**config.mk**
```make
export PLATFORM = asap7
export DESIGN_NAME = mem_port_arbiter
export DESIGN_NICKNAME = d
export VERILOG_FILES = /design/src/rtl/mem_port_arbiter.sv
export SDC_FILE = /design/constraint.sdc
export NUM_CORES = 1
export LEC_CHECK = 0
export BUFFER_PORTS_ARGS = -buffer_cell BUFx4_ASAP7_75t_R
export CAP_MARGIN = 20
export CORE_AREA = 0.8 0.8 7.7 7.9
export CORNER = WC
export CTS_BUF_LIST = BUFx16f_ASAP7_75t_R
export CTS_CLUSTER_DIAMETER = 40
export DETAILED_ROUTE_END_ITERATION = 16
export DIE_AREA = 0 0 8.5 8.7
export GPL_TIMING_DRIVEN = 1
export PLACE_DENSITY = 0.85
export SLEW_MARGIN = 30
export SYNTH_ARGS = -nofsm -noshare
export SYNTH_HDL_FRONTEND = slang
export SYNTH_SLANG_ARGS = --single-unit
```
**constraint.sdc**
```tcl
# times in ps, capacitances in fF
create_clock -name clk -period 670 [get_ports clk]
set_input_delay 134 -clock clk [delete_from_list [all_inputs] [get_ports clk]]
set_output_delay 134 -clock clk [all_outputs]
set_load 2 [all_outputs]
```
**src/rtl/mem_port_arbiter.sv**
```systemverilog
// Arbitrates N_MASTERS masters onto one single-port RAM (phase-select or round-robin),
// registers the RAM command and routes each read's data back to its issuer two cycles later.
module mem_port_arbiter #(
    parameter int N_MASTERS = 3,
    parameter int DATA_W    = 8,
    parameter int ADDR_W    = 8,
    parameter int MODE      = 0
) (
    input  logic                          clk,
    input  logic                          reset,
    input  logic [N_MASTERS-1:0]          req,
    input  logic [N_MASTERS-1:0]          wren_in,
    input  logic [N_MASTERS*DATA_W-1:0]   data_in,
    input  logic [N_MASTERS*ADDR_W-1:0]   addr_in,
    input  logic [$clog2(N_MASTERS)-1:0]  phase,
    input  logic [DATA_W-1:0]             q_mem,
    output logic [DATA_W-1:0]             data,
    output logic [ADDR_W-1:0]             address,
    output logic                          wren,
    output logic [N_MASTERS-1:0]          gnt,
    output logic [N_MASTERS-1:0]          rd_valid,
    output logic [DATA_W-1:0]             q_out
);

    localparam int IDX_W = $clog2(N_MASTERS);
    localparam logic [IDX_W-1:0] LAST_IDX = IDX_W'(N_MASTERS - 1);

    logic [IDX_W-1:0]     ptr_r;
    logic                 grant_s;
    logic [IDX_W-1:0]     grant_idx_s;
    logic [N_MASTERS-1:0] gnt_s;
    int                   cand_s;

    logic [ADDR_W-1:0]    sel_addr_s;
    logic [DATA_W-1:0]    sel_data_s;
    logic                 sel_wren_s;

    logic [ADDR_W-1:0]    address_r;
    logic [DATA_W-1:0]    data_r;
    logic                 wren_r;
    logic                 rd1_valid_r;
    logic [IDX_W-1:0]     rd1_idx_r;
    logic [N_MASTERS-1:0] rd_valid_r;
    logic [DATA_W-1:0]    q_out_r;

    function automatic logic [N_MASTERS-1:0] idx_to_onehot(input logic [IDX_W-1:0] idx);
        logic [N_MASTERS-1:0] vec;
        vec      = '0;
        vec[idx] = 1'b1;
        return vec;
    endfunction

    // Grant selection: phase-indexed master, or first requester after the last winner.
    always_comb begin
        gnt_s       = '0;
        grant_s     = 1'b0;
        grant_idx_s = '0;
        cand_s      = 32'sd0;
        if (reset) begin
            grant_s = 1'b0;
        end else if (MODE == 0) begin
            if (int'(phase) < N_MASTERS) begin
                grant_s     = req[phase];
                grant_idx_s = phase;
            end else begin
                grant_s = 1'b0;
            end
        end else begin
            // Searching offsets 1..N from ptr visits ptr itself last, so a lone
            // continuous requester still wins every cycle.
            for (int off = 1; off <= N_MASTERS; off++) begin
                cand_s = (int'(ptr_r) + off) % N_MASTERS;
                if (!grant_s && req[cand_s]) begin
                    grant_s     = 1'b1;
                    grant_idx_s = IDX_W'(cand_s);
                end else begin
                    grant_s = grant_s;
                end
            end
        end
        if (grant_s) begin
            gnt_s = idx_to_onehot(grant_idx_s);
        end else begin
            gnt_s = '0;
        end
    end

    // Command fields of the winning master.
    always_comb begin
        sel_addr_s = addr_in[grant_idx_s*ADDR_W +: ADDR_W];
        sel_data_s = data_in[grant_idx_s*DATA_W +: DATA_W];
        sel_wren_s = wren_in[grant_idx_s];
    end

    // RAM command register; idle cycles drop wren but keep address/data stable.
    always_ff @(posedge clk or posedge reset) begin
        if (reset) begin
            address_r <= '0;
            data_r    <= '0;
            wren_r    <= 1'b0;
        end else if (grant_s) begin
            address_r <= sel_addr_s;
            data_r    <= sel_data_s;
            wren_r    <= sel_wren_s;
        end else begin
            wren_r    <= 1'b0;
        end
    end

    // Round-robin pointer tracks the most recent winner.
    always_ff @(posedge clk or posedge reset) begin
        if (reset) begin
            ptr_r <= LAST_IDX;
        end else if (grant_s) begin
            ptr_r <= grant_idx_s;
        end else begin
            ptr_r <= ptr_r;
        end
    end

    // Read-return pipeline: the issuer index travels with the read, so later
    // phase or grant changes cannot redirect it.
    always_ff @(posedge clk or posedge reset) begin
        if (reset) begin
            rd1_valid_r <= 1'b0;
            rd1_idx_r   <= '0;
            rd_valid_r  <= '0;
        end else begin
            rd1_valid_r <= grant_s & ~sel_wren_s;
            rd1_idx_r   <= grant_idx_s;
            if (rd1_valid_r) begin
                rd_valid_r <= idx_to_onehot(rd1_idx_r);
            end else begin
                rd_valid_r <= '0;
            end
        end
    end

    // Shared read-data register, loaded every cycle.
    always_ff @(posedge clk or posedge reset) begin
        if (reset) begin
            q_out_r <= '0;
        end else begin
            q_out_r <= q_mem;
        end
    end

    assign gnt      = gnt_s;
    assign address  = address_r;
    assign data     = data_r;
    assign wren     = wren_r;
    assign rd_valid = rd_valid_r;
    assign q_out    = q_out_r;

endmodule

```
Yosys cells after proc, flatten, opt, wreduce, memory -nomap -nowiden
Index checks and enable logic that the tools add are counted.
Storage, ports and cells
  flip-flop bits (word level): 31
  bits of input ports: 66
  output and inout bits: 31
  word-level logic and storage cells: 34
Operators by class
  $lt $le $gt $ge: 6
  shifts and indexed selects: 2
  muxes and demuxes: 15
  bitwise gates (word level): 2
  reductions and logical operators: 2
Operator list (count)
  indexed part select 24 x 6 -> 8 bit: 2
  < comparator 2 x 3 -> 1 bit, second input constant: 3
  2-to-1 mux 1 bit: 7
  2-to-1 mux 3 bit: 2
  binary-select mux 1 bit (select 2 bit): 2
  demux 1 bit (select 2 bit): 2
  greater-or-equal comparator 2 x 1 -> 1 bit, second input constant: 2
  2-to-1 mux 2 bit: 2
  logical AND 1 bit: 2
  < comparator 2 bit, second input constant: 1
  bitwise AND 1 bit: 1
  inverter 1 bit: 1

Longest topological paths before layout
Gate-level depths: netlist of run 1.
  depth in word-level cells: 8
  gate-level depth with buffers: 6
  mapped depth without buffers: 4

Worst setup path after synthesis of run 1
No wires, ideal clock.
  path kind: in2out
  from: input reset
  to: output gnt[2]
  arrival time: 309.6 ps
  data required time: 536.0 ps
  path slack: 226.4 ps
  stages on the path: 4
  path buffers: 2
  cells stage by stage: INVx4 AND4x1 BUFx6f BUFx3
Between the ends
  cells in the longest elaborated chain, start to end: 6
  elaborated cells between the ends (all ways): 8
  those cells by class: order compare (2); mux (5); reduce/logical (1)
RTL lines
  start: declaration: RTL line 10  | input logic reset,
  2-to-1 mux 2 bit: RTL line 59  | if (reset) begin
  < comparator 2 x 3 -> 1 bit (implied by the code) / greater-or-equal comparator 2 x 1 -> 1 bit (equally long branches): RTL line 49  | vec[idx] = 1'b1;
  logical AND 1 bit (implied by the code): RTL line 49
  2-to-1 mux 1 bit (implied by the code): RTL line 49
  demux 1 bit (select 2 bit): RTL line 49
  2-to-1 mux 3 bit *: RTL line 81  | if (grant_s) begin
  end: declaration: RTL line 20  | output logic [N_MASTERS-1:0] gnt,
Every way passes the cells marked *; elsewhere a longest branch is shown, timed or not.

Worst setup path after layout of run 1
Ends and elaborated chain as after synthesis.

==> results of run 1 <==
-- critical path, cell delays in order --
cell	delay, ps
BUFx4	40
INVx4	53
AND4x1	111
BUFx4	67
-- placed cells by master (no fill, tap or decap) --
master,Yosys,final
AO221x1,8,8
XNOR2x2,1,1
INVx1,33,33
OA22x2,1,1
AND2x2,18,18
BUFx4,0,96
AOI21x1,1,1
NOR2x1,1,1
AND3x1,24,24
BUFx2,5,1
OA21x2,2,2
AO21x1,17,17
AO221x2,8,8
INVx4,1,1
NAND2x1,1,1
INVx2,1,3
AND4x1,1,1
INVx3,0,1
BUFx3,2,2
BUFx16f,0,5
NOR3x1,1,1
DFFASRHQNx1,31,31
TIEHIx1,1,31
-- state kept, by name (all words and copies together) (netlist names) --
name         count
address          8
data             8
q_out            8
rd1_idx_r        2
rd1_valid_r      1
rd_valid         3
wren             1
-- report_power, final --
part	total [W]	switching [W]	internal, W
combinational	0.0000384	0.0000156	0.0000225
clock	0.0000598	0.0000186	0.0000412
sequential	0.0000420	0.00000160	0.0000403
-- area by class of cell --
| class | count | area share |
|---|---|---|
| clock buffer | 5 | 0.0437 |
| tap | 52 | 0.0413 |
| tie | 31 | 0.0369 |
| multi-input combinational | 84 | 0.236 |
| clock inverter | 3 | 0.00516 |
| inverter | 35 | 0.0433 |
| sequential | 31 | 0.320 |
| timing repair buffer | 99 | 0.274 |
-- layer usage --
layer  part of all wire  wire length, microns  track usage  up-vias
M7                    0                     0            0        -
M6                    0                     0            0        0
M5                 0.11                    56       0.0630        0
M4                 0.10                    54       0.0368       72
M3                 0.52                   274        0.202      160
M2                 0.27                   145        0.160      961
M1                    -                     -            -      754
-- kinds of logic (layout without fill, tap and decap cells) --
kind of cell    count (synthesis)  in the layout  synth area share
simple gates                   46             46             0.180
buf+inv                        44            142             0.106
compound gates                 37             37             0.192
flops                          31             31             0.513
other cells                     1             31           0.00191
xor+xnor                        1              1           0.00701
-- final timing paths --
| check | startpoint | to | cells past startpoint |
|---|---|---|---|
| min reg2reg | rd1_valid_r | rd_valid[2] | 2 |
| min in group asynchronous | reset | data[6] | 2 |
| max | reset | gnt[2] | 4 |
| max in group asynchronous | reset | q_out[4] | 2 |
| max reg2reg | rd1_idx_r[1] | rd_valid[2] | 2 |
| min | q_mem[2] | q_out[2] | 1 |
-- metrics by stage --
stage | setup WS, ps | std cells | total power [W] | hold WS, ps | area (sq um)
floorplan | 226 | 190 | 0.0000614 | 92.8 | 24.2
global placement | 130 | 330 | 0.0000804 | 94.9 | 34.8
detailed placement | 126 | 330 | 0.0000807 | 97.7 | 34.8
CTS | 126 | 338 | 0.000140 | 94.4 | 36.6
global route | 115 | 340 | 0.000144 | 92.9 | 36.7
finish | 128 | 340 | 0.000140 | 94.7 | 36.7
==> qor.csv, run 1 <==
metric,value,unit
die_w,8.50,microns
cts_buffers,5,
clockBufferDepth,2,
viasPerCell,5.73,
arrival,408,ps
rows,26,
report.final.slew_viol_count,0,
grt_pass1_vias,2013,
cp.required,536,ps
synthesis.area,22.9,sq um
cts_resized,0,
core,48.1,sq um
period_needed,542,ps
setup_viol,0,
die_h,8.70,microns
synth_commonest_cells,"33 x INVx1, 31 x DFFASRHQNx1, 24 x AND3x1, 18 x AND2x2, 17 x AO21x1",
num_antenna_cells,0,
ys_types,21,
yosys.area.top_type,DFFASRHQNx1,
via_count,1947,
gp_congestion,0.518,
worstSetupPathType,primary input to primary output,
post-cts-setup-buffers,0,
fillers,238,
synth_ff_type,DFFASRHQNx1,
ys_ff_latch,31,
maxCapViolCount,0,
drtPass1Iterations,4,
ctsHoldBuffers,0,
layout.nets,353,
setup.worst_path.end_class,primary output,
initial_core_util,0.475,
ys_seq_area_frac,0.513,
finalHoldViolCount,0,
finalSetupTns,0,ps
grt_use_total,0.0946,
ir_drop,1450,uV
clkLatencyLatePin,54,ps
reg2reg_slack,476,ps
io_pins,97,
clock_sinks,31,
synth.avg_cell_area,0.143,sq um
htreeDepth,2,
ant_nets,0,
netlist.area_leader.share,0.513,
synthArstFlopShare,1.00,
cts_tree,done,
power_density,3820,nW/um^2
power_leakage,425,nW
grt_max_degree,35,
cts_root_buf,BUFx16f,
rsz0062_at_grt,false,
drive_gt1_frac,0.483,
min_path_type,primary input to flip-flop,
critPathMaxFanout,34,
synth_area_leaders,"DFFASRHQNx1 51%, AND3x1 9.2%, AND2x2 6.9%",
post_drt_wl_per_cell,1.56,microns
area_growth,60.4,%
drt_wl_total,530,microns
status,completed,
clkTransAtPathRegs,13,ps
min_period_over_period,0.809,
worst_pin_slew,188,ps
syn_inst,160,
hpwl,430,microns
finalClockSkew,2.93,ps
start_kind,primary input,
slew-limit-headroom,0.413,
grt_overflow,0,
drc,0,
multi_input_area,8.68,sq um
io_buffer_count,96,
synth.most_common_cell,INVx1,
final-seq-area,11.8,sq um
ys.warnings.count,1,
die_area,74.0,sq um
fmax,1.84,GHz
final_core_util,0.763,
first_iter_violations,39,
grt_pass1_wl,863,microns
No activity file was read; power rests on OpenSTA's default activity.
==> inputs of run 2 (changes only) <==
--- a/config.mk
+++ b/config.mk
@@ -5,16 +5,17 @@
 export SDC_FILE = /design/constraint.sdc
 export NUM_CORES = 1
 export LEC_CHECK = 0
+export ABC_AREA = 1
 export BUFFER_PORTS_ARGS = -buffer_cell BUFx4_ASAP7_75t_R
 export CAP_MARGIN = 20
-export CORE_AREA = 0.8 0.8 7.7 7.9
+export CORE_AREA = 0.8 0.8 9.3 9.5
 export CORNER = WC
 export CTS_BUF_LIST = BUFx16f_ASAP7_75t_R
 export CTS_CLUSTER_DIAMETER = 40
 export DETAILED_ROUTE_END_ITERATION = 16
-export DIE_AREA = 0 0 8.5 8.7
+export DIE_AREA = 0 0 10.1 10.3
 export GPL_TIMING_DRIVEN = 1
-export PLACE_DENSITY = 0.85
+export PLACE_DENSITY = 0.77
 export SLEW_MARGIN = 30
 export SYNTH_ARGS = -nofsm -noshare
 export SYNTH_HDL_FRONTEND = slang
==> constraint.sdc (replaced) <==
# times in ps, capacitances in fF
create_clock -name clk -period 460 [get_ports clk]
set_input_delay 92 -clock clk [delete_from_list [all_inputs] [get_ports clk]]
set_output_delay 92 -clock clk [all_outputs]
set_load 2 [all_outputs]
==> run 2 against run 1 <==
Synthesized cell count rose by 35%. Clock skew fell by 1.3 ps. Largest power group unchanged. Cell count rose by 21%. Sequential share of layout area fell by 6.4 points. Power rose by 58%.
==> qor.csv, run 2 <==
metric,value,unit,change
status,completed,,
die_h,10.3,microns,+18%
synth_area_leaders,"DFFASRHQNx1 37%, NAND3x1 12%, NAND3x2 10%",,
drt_wl_total,611,microns,+15%
post-cts-setup-buffers,0,,unchanged
cts_buffers,5,,unchanged
viasPerCell,5.44,,-5.1%
hpwl,506,microns,+18%
initial_core_util,0.433,,-0.0422
io_pins,97,,unchanged
ir_drop,2560,uV,+77%
period_needed,425,ps,
synth.most_common_cell,INVx1,,
finalSetupTns,0,ps,unchanged
worstSetupPathType,primary input to primary output,,
post_drt_wl_per_cell,1.48,microns,-4.9%
maxCapViolCount,0,,unchanged
power_frac_comb,0.327,,+0.053
finalPower,0.000221,W,+58%
fmax,2.35,GHz,
intPower,0.000154,W,+48%
arrival,333,ps,-75 ps
pwr-share-seq,0.276,,-0.024
grt_use_total,0.0764,,-0.0182
start_kind,primary input,,
grt_max_degree,32,,-8.6%
slew-limit-headroom,0.455,,+0.0427
max_stage_delay,53,ps,-58 ps
final_common_cell,BUFx4,,
synthesis.area,31.7,sq um,+39%
cts_resized,0,,unchanged
cp.required,368,ps,-168 ps
layout.nets,413,,+17%
report.final.slew_viol_count,0,,unchanged
reg2reg_slack,258,ps,-217 ps
rows,32,,+23%
synthArstFlopShare,1.00,,unchanged
min_path_type,primary input to flip-flop,,
groute.layer.m4.usage,0.0315,,-0.00528
syn_inst,216,,+35%
synth.avg_cell_area,0.147,sq um,+2.7%
grt_pass1_wl,1.02,mm,+18%
power_density,4810,nW/um^2,+26%
gp_congestion,0.516,,-0.39%
setup_ws,34.9,ps,-93.1 ps
p_switching,0.0000663,W,+85%
worst_pin_slew,174,ps,-13.7 ps
path_cells,"BUFx4, AND2x2, OAI21x1, AND2x2, NOR2x1, BUFx4",,
htreeDepth,2,,unchanged
pwr-share-clk,0.397,,-0.030
via_count,2240,,+15%
cp_slowest_cell,BUFx4,,
synth_commonest_cells,"51 x INVx1, 31 x DFFASRHQNx1, 23 x NAND3x1, 21 x AND3x1",,
r2r-start,address[7],,
ctsHoldBuffers,0,,unchanged
area_growth,44.7,%,
ys.warnings.count,1,,unchanged
first_iter_violations,12,,-69%
ys_seq_area_frac,0.370,,-0.143
drive_gt1_frac,0.408,,-0.0746
swShare,0.300,,+0.0452
die_w,10.1,microns,+19%
ys_types,20,,-4.8%
drtPass1Iterations,3,,-1
cts_tree,done,,
m3_usage,0.149,,-0.0535
grt_overflow,0,,unchanged
finalHoldViolCount,0,,unchanged
rsz0062_at_grt,false,,
critPathMaxFanout,13,,-62%
die_area,104,sq um,+41%
finalClockSkew,1.61,ps,-1.32 ps
clkTransAtPathRegs,14,ps,about the same
clockBufferDepth,2,,unchanged
cts_root_buf,BUFx16f,,
num_antenna_cells,0,,unchanged
yosys.area.top_type,DFFASRHQNx1,,
min-delay-start,q_mem[3],,
setup_viol,0,,unchanged
ys_ff_latch,31,,unchanged
power_leakage,473,nW,+11%
holdPathStages,1,,unchanged
io_buffer_count,96,,unchanged
clock_sinks,31,,unchanged
grt_pass1_vias,2266,,+13%
min_period_over_period,0.924,,
clkLatencyLatePin,53,ps,about the same
busiest_layer,M2,,
ant_nets,0,,unchanged
synth_ff_type,DFFASRHQNx1,,
dp_slack,33.3,ps,-92.7 ps
min_to,q_out[3],,
core,73.2,sq um,+52%
setup.worst_path.end_class,primary output,,
rr_worst_depth,3,,+1
layout_common_cells,"96 x BUFx4, 51 x INVx1, 31 x DFFASRHQNx1, 31 x TIEHIx1, 23 x NAND3x1",,
drc,0,,unchanged
netlist.area_leader.share,0.370,,-0.143
worstReg2RegEnd,address[7],,
m2_usage,0.155,,-0.00511
## run 2: cell count changes in the layout (fill, tap and decap cells not counted), moves of 9 or more
cell,previous run,this run
NAND3x2,0,11
INVx1,33,51
NAND2x2,0,9
AO21x1,17,0
AOI21x1,1,17
NAND3x1,0,23
OAI21x1,0,17
AND2x2,18,2
## run 2: layout make-up
class	instances	area, sq um
well taps	64	1.87
multi-input cells	117	15.9
clock inverters	3	0.190
inverters	54	2.52
clock buffers	5	1.60
repair buffers	107	10.8
flip-flops and latches	31	11.8
fillers	393	27.3
tie cells	31	1.36
## run 2: how the worst max path moves through the flow
stage	startpoint	cells past startpoint	endpoint	slack, ps
6_report	phase[0]	6	gnt[1]	35
5_1_grt	phase[0]	6	gnt[1]	26
4_1_cts	phase[0]	6	gnt[1]	33
3_5_place_dp	phase[0]	6	gnt[1]	33
3_3_place_gp	phase[0]	6	gnt[1]	37
2_1_floorplan	reset	4	gnt[1]	29
## run 2: cells by family (layout without fill, tap and decap cells)
group | Yosys count | count (layout) | synth area share
buffers and inverters | 67 | 169 | 0.129
DFF | 31 | 31 | 0.370
AOI/OAI and AO/OA | 34 | 34 | 0.125
and+or+nand+nor | 83 | 83 | 0.375
other | 1 | 31 | 0.00138
## run 2: power groups by stage
stage                     Combinational (W)   Clock, W  Sequential [W]
after floorplan                   0.0000434          0       0.0000616
after global placement            0.0000715          0       0.0000617
after detailed placement          0.0000721          0       0.0000618
after CTS                         0.0000724  0.0000885       0.0000611
after global routing              0.0000762  0.0000905       0.0000613
final                             0.0000723  0.0000877       0.0000610
## run 2: metrics by stage
step           hold slack, ps  utilization  instance area, sq um  cells
2_1_floorplan            73.1            -                  33.1    246
3_3_place_gp             94.9        0.599                  43.8    402
3_5_place_dp             98.5        0.599                  43.8    402
4_1_cts                  51.4        0.623                  45.6    410
5_1_grt                  50.3        0.627                  45.9    412
6_report                 52.1        0.627                  45.9    412
## run 2: critical path, delay by kind of cell
| kind | cells | cell delay, ps |
|---|---|---|
| AO/OA/AOI/OAI | 1 | 33 |
| buffers and inverters | 2 | 98 |
| AND/OR/NAND/NOR | 3 | 108 |
## run 2: layer usage
metal / wire [microns] / vias up
M7: 0 / -
M6: 0 / 0
M5: 48 / 0
M4: 72 / 53
M3: 297 / 152
M2: 193 / 1144
M1: - / 891
==> inputs of run 3 (changes only) <==
--- a/config.mk
+++ b/config.mk
@@ -8,14 +8,16 @@
 export ABC_AREA = 1
 export BUFFER_PORTS_ARGS = -buffer_cell BUFx4_ASAP7_75t_R
 export CAP_MARGIN = 20
-export CORE_AREA = 0.8 0.8 9.3 9.5
+export CELL_PAD_IN_SITES_DETAIL_PLACEMENT = 1
+export CELL_PAD_IN_SITES_GLOBAL_PLACEMENT = 1
+export CORE_AREA = 0.8 0.8 10.5 10.7
 export CORNER = WC
 export CTS_BUF_LIST = BUFx16f_ASAP7_75t_R
 export CTS_CLUSTER_DIAMETER = 40
 export DETAILED_ROUTE_END_ITERATION = 16
-export DIE_AREA = 0 0 10.1 10.3
+export DIE_AREA = 0 0 11.3 11.5
 export GPL_TIMING_DRIVEN = 1
-export PLACE_DENSITY = 0.77
+export PLACE_DENSITY = 0.76
 export SLEW_MARGIN = 30
 export SYNTH_ARGS = -nofsm -noshare
 export SYNTH_HDL_FRONTEND = slang
==> run 3 against run 2 <==
Via count fell by 2.5%. Clock skew shrank 1.1 ps. Critical path type unchanged. Sequential cell count unchanged. Core utilization shrank 14 points. Cell area is 0.19% higher. Combinational power hardly changed. Die area grew 25%. Global-route usage shrank 1.4 points.
==> qor.csv, run 3 (same netlist as run 2, synthesis figures left out) <==
metric,value,unit,change
maxCapViolCount,0,,unchanged
critical_path.top_delay_family,buffers and inverters,,
clkTransAtPathRegs,13,ps,about the same
drc,0,,unchanged
cts_root_buf,BUFx16f,,
cts_resized,0,,unchanged
min_period_over_period,0.926,,+0.00200
core,94.0,sq um,+28%
cp_common_cell,BUFx4,,
path_cells,"BUFx4, AND2x2, OAI21x1, BUFx6f, NOR2x1, BUFx4",,
finalHoldViolCount,0,,unchanged
final_common_cell,BUFx4,,
rows,36,,+13%
num_antenna_cells,0,,unchanged
io_buffer_count,96,,unchanged
drt_wl_total,628,microns,+2.8%
wl_m3,296,microns,-0.34%
grt_use_total,0.0625,,-0.0138
gp_congestion,0.553,,+7.2%
die_area,130,sq um,+25%
layout.nets,410,,-0.73%
setup.worst_path.end_class,primary output,,
swShare,0.297,,-0.00327
cp.required,368,ps,about the same
rsz0062_at_grt,false,,
post-cts-setup-buffers,0,,unchanged
status,completed,,
intPower,0.000154,W,-0.40%
power_leakage,475,nW,+0.45%
grt_overflow,0,,unchanged
grt_pass1_wl,1.04,mm,+2.3%
clockBufferDepth,2,,unchanged
wl_m4,53,microns,-26%
layout_common_cells,"96 x BUFx4, 52 x INVx1, 31 x DFFASRHQNx1, 31 x TIEHIx1, 23 x NAND3x1",,
cts_tree,done,,
cp_slowest_cell,BUFx6f,,
cts_buffers,5,,unchanged
worstSetupPathType,primary input to primary output,,
io_pins,97,,unchanged
finalClockSkew,0.500,ps,-1.11 ps
viasPerCell,5.24,,-3.7%
grt_pass1_vias,2258,,-0.35%
p_switching,0.0000651,W,-1.9%
cp.buffers_inverters,3,,+1
drtPass1Iterations,3,,unchanged
hpwl,537,microns,+6.2%
finalSetupTns,0,ps,unchanged
period_needed,426,ps,+0.919 ps
arrival,334,ps,about the same
worst_pin_slew,187,ps,+12.3 ps
slew-limit-headroom,0.417,,-0.0383
report.final.slew_viol_count,0,,unchanged
grt_max_degree,34,,+6.3%
final_core_util,0.490,,-0.137
pwr-share-clk,0.393,,-0.004
htreeDepth,2,,unchanged
initial_core_util,0.338,,-0.0955
via_count,2183,,-2.5%
max_stage_delay,51,ps,-2 ps
clkLatencyLatePin,54,ps,about the same
power_frac_comb,0.329,,+0.002
fmax,2.35,GHz,-0.22%
ant_nets,0,,unchanged
critPathMaxFanout,14,,+1
area_growth,45.0,%,
setup_viol,0,,unchanged
post_drt_wl_per_cell,1.51,microns,+1.5%
ir_drop,1950,uV,-24%
start_kind,primary input,,
clock_sinks,31,,unchanged
ctsHoldBuffers,0,,unchanged
first_iter_violations,35,,+23
die_w,11.3,microns,+12%
drive_gt1_frac,0.400,,-0.00805
min_path_type,primary input to flip-flop,,
die_h,11.5,microns,+12%
wirelength_m2,241,microns,+25%
power_density,4760,nW/um^2,-1.0%
pwr-share-seq,0.279,,+0.003
run 3: layer usage:
| metal | vias to the layer above | GRT usage | part of all wire |
|---|---|---|---|
| M1 | 884 | - | - |
| M2 | 1121 | 0.137 | 0.38 |
| M3 | 127 | 0.121 | 0.47 |
| M4 | 49 | 0.0240 | 0.084 |
| M5 | 2 | 0.0259 | 0.057 |
| M6 | 0 | 0 | 0 |
| M7 | - | 0 | 0 |
run 3: path summary, 6_finish.rpt:
| check | start | to | slack, ps | cells after the start |
|---|---|---|---|---|
| worst max register to register | address[3] | address[3] | 264 | 3 |
| max in group asynchronous | reset | address[5] | 295 | 3 |
| worst min register to register | rd1_valid_r | rd_valid[1] | 95 | 2 |
| worst max-delay path | phase[0] | gnt[0] | 34 | 6 |
| worst min-delay path | q_mem[3] | q_out[3] | 53 | 1 |
| min in group asynchronous | reset | rd1_idx_r[0] | 124 | 3 |
run 3: area by class of cell:
class | count | area [sq um]
Fill cell | 636 | 47.9
Timing Repair Buffer | 104 | 10.7
Inverter | 54 | 2.52
Clock buffer | 5 | 1.60
Clock inverter | 3 | 0.160
Tie cell | 31 | 1.36
Tap cell | 72 | 2.10
Sequential cell | 31 | 11.8
Multi-Input combinational cell | 117 | 15.9
run 3: per-stage QoR:
stage | hold WS, ps | std cells | instance area, sq um | total power (W) | setup slack, ps
2_1_floorplan | 73.1 | 246 | 33.1 | 0.000105 | 28.7
3_3_place_gp | 94.2 | 409 | 44.3 | 0.000134 | 30.1
3_5_place_dp | 96.6 | 409 | 44.3 | 0.000135 | 31.3
4_1_cts | 51.9 | 417 | 46.0 | 0.000222 | 30.8
5_1_grt | 50.6 | 417 | 46.0 | 0.000227 | 23.4
6_report | 52.6 | 417 | 46.0 | 0.000219 | 34.0
run 3: power groups by stage:
stage                     clock [W]  combinational (W)  sequential [W]
after floorplan                   0          0.0000434       0.0000616
after global placement            0          0.0000723       0.0000617
after detailed placement          0          0.0000729       0.0000618
after CTS                 0.0000877          0.0000731       0.0000611
after global routing      0.0000896          0.0000761       0.0000614
final                     0.0000860          0.0000720       0.0000610
